## src/rtl/loader_pkg.sv

```systemverilog
// Shared types and constants for the instruction-memory loader.
package loader_pkg;

  typedef enum logic [2:0] {IDLE, LEN, DATA, DONE, ERR} loader_state_t;

  localparam int BYTES_PER_WORD = 4;

endpackage

```

## src/rtl/inst_loader_byte_assembler.sv

```systemverilog
// Packs a byte stream into 32-bit little-endian words; the completed word is
// presented combinationally alongside the strobe of its 4th byte.
module byte_assembler
  import loader_pkg::*;
(
  input  logic        clk,
  input  logic        rstn,
  input  logic        clr,
  input  logic        in_valid,
  input  logic [7:0]  in_byte,
  output logic [31:0] word,
  output logic        word_valid
);

  logic [1:0]  r_cnt;
  logic [23:0] r_sh;

  // Only the first three bytes need storage; the 4th is taken straight from the input.
  assign word       = {in_byte, r_sh};
  assign word_valid = in_valid && (r_cnt == 2'(BYTES_PER_WORD - 1));

  always_ff @(posedge clk or negedge rstn) begin
    if (!rstn) begin
      r_cnt <= '0;
      r_sh  <= '0;
    end else if (clr) begin
      r_cnt <= '0;
      r_sh  <= '0;
    end else if (in_valid) begin
      r_cnt <= r_cnt + 2'd1;
      r_sh  <= {in_byte, r_sh[23:8]};
    end
  end

endmodule

```

## src/rtl/inst_loader.sv

```systemverilog
// Loads a length-prefixed byte stream from the UART into instruction memory
// through its write port, one 32-bit word per write.
module inst_loader
  import loader_pkg::*;
#(
  parameter int ADDR_W    = 15,
  parameter int BASE_ADDR = 0,
  parameter int DEPTH     = 2**ADDR_W
) (
  input  logic              clk,
  input  logic              rstn,
  input  logic              start,
  input  logic              rx_valid,
  input  logic [7:0]        rx_data,
  output logic              we,
  output logic [ADDR_W-1:0] waddr,
  output logic [31:0]       di,
  output logic              busy,
  output logic              done,
  output logic              err
);

  localparam logic [32:0] CAPACITY = 33'(DEPTH - BASE_ADDR);

  loader_state_t     r_state, w_next;
  logic [31:0]       r_n, r_word_idx, r_di;
  logic [ADDR_W-1:0] r_waddr;
  logic              r_we;
  logic              w_clr, w_load_n, w_write, w_in_valid, w_word_valid;
  logic [31:0]       w_word;

  // Bytes outside LEN/DATA (including one coinciding with start) never reach the assembler.
  assign w_in_valid = rx_valid && ((r_state == LEN) || (r_state == DATA));

  byte_assembler u_asm (
    .clk        (clk),
    .rstn       (rstn),
    .clr        (w_clr),
    .in_valid   (w_in_valid),
    .in_byte    (rx_data),
    .word       (w_word),
    .word_valid (w_word_valid)
  );

  always_ff @(posedge clk or negedge rstn) begin
    if (!rstn) r_state <= IDLE;
    else       r_state <= w_next;
  end

  always_comb begin
    w_next   = r_state;
    w_clr    = 1'b0;
    w_load_n = 1'b0;
    w_write  = 1'b0;
    unique case (r_state)
      IDLE, DONE, ERR: begin
        if (start) begin
          w_next = LEN;
          w_clr  = 1'b1;
        end
      end
      LEN: begin
        if (w_word_valid) begin
          w_load_n = 1'b1;
          if (w_word == 32'd0)                 w_next = DONE;
          else if ({1'b0, w_word} > CAPACITY)  w_next = ERR;
          else                                 w_next = DATA;
        end
      end
      DATA: begin
        if (w_word_valid) begin
          w_write = 1'b1;
          if (r_word_idx == r_n - 32'd1) w_next = DONE;
        end
      end
      default: w_next = IDLE;
    endcase
  end

  always_ff @(posedge clk or negedge rstn) begin
    if (!rstn) begin
      r_we       <= 1'b0;
      r_waddr    <= '0;
      r_di       <= '0;
      r_n        <= '0;
      r_word_idx <= '0;
    end else begin
      r_we <= w_write;
      if (w_clr) begin
        r_n        <= '0;
        r_word_idx <= '0;
      end
      if (w_load_n) r_n <= w_word;
      if (w_write) begin
        r_di       <= w_word;
        r_waddr    <= ADDR_W'(BASE_ADDR) + r_word_idx[ADDR_W-1:0];
        r_word_idx <= r_word_idx + 32'd1;
      end
    end
  end

  assign we    = r_we;
  assign waddr = r_waddr;
  assign di    = r_di;
  assign busy  = (r_state == LEN) || (r_state == DATA);
  assign done  = (r_state == DONE);
  assign err   = (r_state == ERR);

endmodule

```

## config.mk

```make
export PLATFORM = asap7
export DESIGN_NAME = inst_loader
export DESIGN_NICKNAME = d
export VERILOG_FILES = /design/src/rtl/loader_pkg.sv /design/src/rtl/inst_loader_byte_assembler.sv /design/src/rtl/inst_loader.sv
export SDC_FILE = /design/constraint.sdc
export NUM_CORES = 1
export LEC_CHECK = 0
export ABC_AREA = 1
export BUFFER_PORTS_ARGS = -buffer_cell BUFx2_ASAP7_75t_R
export CAP_MARGIN = 20
export CORE_UTILIZATION = 65
export CORNER = BC
export DETAILED_ROUTE_END_ITERATION = 10
export MAX_ROUTING_LAYER = M5
export PLACE_DENSITY_LB_ADDON = 0.05
export SLEW_MARGIN = 5
export SYNTH_ARGS = -nofsm -noshare
export SYNTH_HDL_FRONTEND = slang
export SYNTH_SLANG_ARGS = --single-unit
```

## constraint.sdc

```tcl
# times in ps, capacitances in fF
create_clock -name clk -period 760 [get_ports clk]
set_clock_uncertainty 5 [all_clocks]
set_input_delay 190 -clock clk [delete_from_list [all_inputs] [get_ports clk]]
set_output_delay 190 -clock clk [all_outputs]
set_load 0.5 [all_outputs]
```

**Word-level counts from Yosys, hierarchy flattened**

Cells that the tools add are included.

- Register bits after elaboration: 141
- Input bits: 12
- Logic and storage cells: 51

- Eq/ne operators: 10
- Mux-type cells: 19
- Add/sub/neg operators: 3
- Order comparisons: 1
- Reductions and logical operators: 10

Operators by type and width:

| operator | count |
|---|---|
| 32-bit two-way mux | 3 |
| 24-bit two-way mux | 2 |
| 32-bit by 1-bit adder with 32-bit output (second input constant) | 1 |
| 32-bit == test | 1 |
| 32-bit by 16-bit greater-than comparator with 1-bit output (second input constant) | 1 |
| 32-bit zero test | 1 |
| 32-bit by 1-bit subtractor with 32-bit output (second input constant) | 1 |
| 3-bit two-way mux | 6 |
| 3-bit case mux with 3 select lines | 1 |
| 3-bit by 2-bit == test with 1-bit output (second input constant) | 2 |
| 2-bit by 1-bit != test with 1-bit output (second input constant) | 3 |
| 2-bit nonzero test | 3 |
| 1-bit two-way mux | 5 |
| 2-bit two-way mux | 2 |
| 4-bit AND reduction | 1 |
| 3-bit by 1-bit == test with 1-bit output (second input constant) | 1 |
| 3-bit == test (second input constant) | 1 |
| 3-bit zero test | 1 |
| 3-bit OR reduction | 1 |
| 2-bit by 1-bit adder with 2-bit output (second input constant) | 1 |
| 2-bit == test (second input constant) | 1 |
| 1-bit logical AND | 2 |
| 2-bit != test (second input constant) | 1 |
| 1-bit logical OR | 1 |

**Logic depth before layout (Yosys ltp)**

- Depth in word-level cells: 7
- Gate-level depth with buffers: 13
- Mapped depth without buffers: 13

**Cells and area by module**

A second synthesis with hierarchy kept.

- Cell total of the unflattened synthesis: 908
- Area, all modules: 123.099 µm²

Modules (own cells, without submodules):

| module | cells each | instances | area an instance (µm²) |
|---|---|---|---|
| inst_loader | 801 | 1 | 105.851 |
| byte_assembler | 107 | 1 | 17.248 |

**Worst setup path before layout**

OpenSTA, ideal clock, no wires.

- Kind: input -> register
- Start: in rx_valid
- End: reg r_word_idx[22]
- Required time: 740.3 ps
- Library setup time: 14.7 ps
- Setup slack: 411.1 ps
- Stages on the path: 10
- Arrival: 329.2 ps
- Cells stage by stage: INVx1 > AOI21x1 > NAND2x2 > NOR2x2 > INVx3 > NOR2x2 > AND3x2 > NAND2x1 > NOR2x1 > AO21x1

- Word-level cells in the longest chain between the ends: 5

Ends and longest elaborated chain:

| item | RTL line | RTL |
|---|---|---|
| start: declaration | inst_loader.sv:13 | `input logic rx_valid,` |
| 1-bit logical AND (*) | inst_loader.sv:33 | `assign w_in_valid = rx_valid && ((r_state == LEN) \|\| (r_state == DATA));` |
| 1-bit logical AND (*) | inst_loader_byte_assembler.sv:20 | `assign word_valid = in_valid && (r_cnt == 2'(BYTES_PER_WORD - 1));` |
| 1-bit two-way mux (*) | inst_loader.sv:71 | `if (w_word_valid) begin` |
| 1-bit two-way mux (*) | inst_loader.sv:55 | `unique case (r_state)` |
| 32-bit two-way mux or 2-bit nonzero test (tied branches) | - |  |
| end signal: assignment | inst_loader.sv:97 | `r_word_idx <= r_word_idx + 32'd1;` |
| end: declaration | inst_loader.sv:26 | `logic [31:0] r_n, r_word_idx, r_di;` |

Every way passes the cells marked *; elsewhere a longest branch is shown, timed or not.
A chain may end at the register's enable or synchronous reset.

**Worst setup path in the final report**

- Start: in rx_valid
- End: reg r_di[26] (netlist: di[26])

- Word-level cells in the longest chain between the ends: 4

Ends and longest elaborated chain:

| item | RTL line | RTL |
|---|---|---|
| 1-bit logical AND | inst_loader.sv:33 |  |
| 1-bit logical AND | inst_loader_byte_assembler.sv:20 |  |
| 1-bit two-way mux | inst_loader.sv:71 |  |
| 1-bit two-way mux | inst_loader.sv:55 |  |
| end signal: assignment | inst_loader.sv:95 | `r_di <= w_word;` |
| end: declaration | inst_loader.sv:26 |  |

No other way between the ends.

==> summary.md <==
| Metric | Value |
|---|---|
| Status | finished clean |
| N_diodes | 0 |
| Drt wl/cell | 1.95 µm |
| Clock Sinks | 141 |
| Startpoint types | input port |
| Fin. Hold Viols | 0 |
| Worst hold path class | reg -> reg |
| Die Area | 248 µm² |
| Port Buf Inserts | 62 |
| Worst EP required | 807 ps |
| Area leader, netlist | DFFASRHQNx1 |
| Mapped Area | 123 µm² |
| Ys flop type | DFFASRHQNx1 |
| Inst Count DP | 1160 |
| DRT Pass-1 Iters | 4 |
| CTS H-tree lvls | 4 |
| Total CTS buffers | 17 |
| Crit-path max FO | 65 |
| Worst VDD drop | 2990 µV |
| Design area | 141 µm² |
| Clock Latency Late Sink | 65 ps |
| Post-CTS setup buffer count | 0 |
| Post-layout worst setup margin | 301 ps |
| Avg Inst Size Synth | 0.139 µm² |
| Nets | 1091 |
| Tightest Pin Transition | 208 ps |
| Post-DP Area | 135 µm² |
| Family with the most delay on the worst path | buffers and inverters |
| First-pass GRT wire length | 3710 µm |
| CP max stage delay | 59 ps |
| Slew headroom | 0.351 |
| Area growth from synthesis to layout | 14.9% |
| Clk slew on worst S/H paths | 12 ps |
| Tot GR Track Use | 0.153 |
| Final WL | 2330 µm |
| Vias | 8121 |
| Worst Path Class, Setup | in -> reg |
| TritonCTS clock tree | built |
| Largest net degree at the start of global routing | 66 |
| Max cap viols | 0 |
| DRC Markers | 0 |
| Deepest clock path buffer count | 2 |
| WP buf/inv | 3 |
| Pins Over Slew Limit | 0 |
| GR Overflow Total | 0 |
| Row Count | 50 |
| Yosys top cell area share | 0.435 |
| Post-synth cell types | 41 |
| Die height | 15.7 µm |
| Resized cells post-CTS | 0 |
| Worst path arrival time | 506 ps |
| Worst path cell trace | BUFx2 > INVx1 > AOI21x1 > NAND2x2 > NOR2x2 > BUFx3 > NOR2x1 > AO21x1 |
| Fin crit period | 459 ps |
| Hold-fix buffers, CTS | 0 |
| Ports | 63 |
| Crit. End Element | flop |
| Setup violators final | 0 |
| Commonest non-fill, non-tap cell in the layout | INVx1 |
| Die X | 15.7 µm |
| Largest cells by area after synthesis | DFFASRHQNx1, NOR2x1, XOR2x2 |
| Core Area | 185 µm² |
| Synth async-reset ratio | 1.00 |
| Final worst-path cycle share | 0.603 |
| Routed vias/inst | 6.81 |
| PwrDens | 7970 mW/mm² |
| Synth Register Bits | 141 |
| Post-DP HPWL | 1770 µm |
| Vias in the first global route | 7338 |
| Ys Warns | 1 |
| Setup TNS | 0 ps |
| RSZ-0062 raised after global routing | no |
| Initial Util | 0.663 |
| Share of cells above drive strength 1 | 0.204 |
| Root buf cell | BUFx4 |
| Fin Hold WS | 35.0 ps |
| Post-Place Worst Slack | 269 ps |
| Post-synthesis sequential area ratio | 0.435 |
| Post-route ant nets | 0 |
| Most frequent cells in the layout | INVx1, DFFASRHQNx1, TIEHIx1, NOR2x1, NAND2x1 |
| CP max-delay cell | BUFx3 |
| Fmax | 2.18 GHz |
| Pleak | 72.9 nW |
| DR iter-0 viols | 225 |
| Non-filler instance count after layout | 1192 |
| Final GP Congestion | 0.660 |
| Syn Inst Count | 882 |
[power by group]
part	switching, mW	internal, mW
combinational	0.242	0.225
clock	0.128	0.158
sequential	0.0549	0.317
[metal layers]
metal / part of all wire / up-vias / wire length (µm) / global-route usage
M5: 0.019 / 0 / 44 / 0.0217
M4: 0.096 / 49 / 224 / 0.0265
M6: 0 / 0 / 0 / -
M2: 0.36 / 4480 / 844 / 0.277
M3: 0.52 / 519 / 1210 / 0.248
M1: - / 3073 / - / -
M7: 0 / - / 0 / -
[worst paths after layout]
check | from | to | slack (ps) | cells after the start
setup / recovery | rx_valid | di[26] | 301 | 8
hold / removal | waddr[9] | waddr[9] | 35 | 1
setup reg to reg | r_state[0] | di[26] | 371 | 8
hold reg to reg | waddr[9] | waddr[9] | 35 | 1
max in group asynchronous | rstn | r_n[22] | 520 | 2
min in group asynchronous | rstn | di[5] | 122 | 1
[Yosys cell counts, types with 3 or more instances]
cell type    instances
AO21x1              65
NAND2x1             70
AO22x1              34
INVx1              170
OAI21x1              9
NOR3x1              12
BUFx2               25
AO32x1              33
NOR2x2               5
XNOR2x2             20
OR4x1                3
AND4x1               9
XOR2x2              49
NOR2x1             121
AOI22x1              3
AOI21x1             15
OA21x2               8
AND3x1              17
NAND3x1             16
DFFASRHQNx1        141
NAND2x2              7
AND2x2              25
[metrics by stage]
stage	utilization	power, mW
CTS	0.762	1.13
detailed placement	0.729	0.843
global placement	0.727	0.837
finish	0.762	1.12
global route	0.762	1.16
floorplan	-	0.751
[cells by family (layout without fill, tap and decap cells)]
group           Yosys count  count (layout)  synth area share
compound gates          173             173             0.154
xor+xnor                 71              71            0.0929
buf+inv                 199             269            0.0779
flops                   141             141             0.435
other cells               1             141          0.000356
simple gates            297             297             0.239
[worst reg2reg max path: cells and delay by family, from the launching register on]
family / cells / stage delay (ps)
buf+inv: 2 / 98
simple gates: 4 / 166
compound gates: 2 / 44
flops: 1 / 57
[state kept, by name (all words and copies together), names as in the netlist]
register     count
di              32
r_n             32
r_state          3
r_word_idx      32
u_asm.r_cnt      2
u_asm.r_sh      24
waddr           15
we               1
[layout make-up]
| class | instances | area [µm²] |
|---|---|---|
| Clock buffer | 21 | 4.02 |
| Clock inverter | 11 | 2.17 |
| Fill cell | 981 | 44.0 |
| Inverter | 172 | 7.57 |
| Multi-Input combinational cell | 541 | 59.8 |
| Sequential cell | 141 | 53.5 |
| Tap cell | 100 | 2.92 |
| Tie cell | 141 | 6.17 |
| Timing Repair Buffer | 65 | 5.03 |
Power figures use the tool's default switching activity.
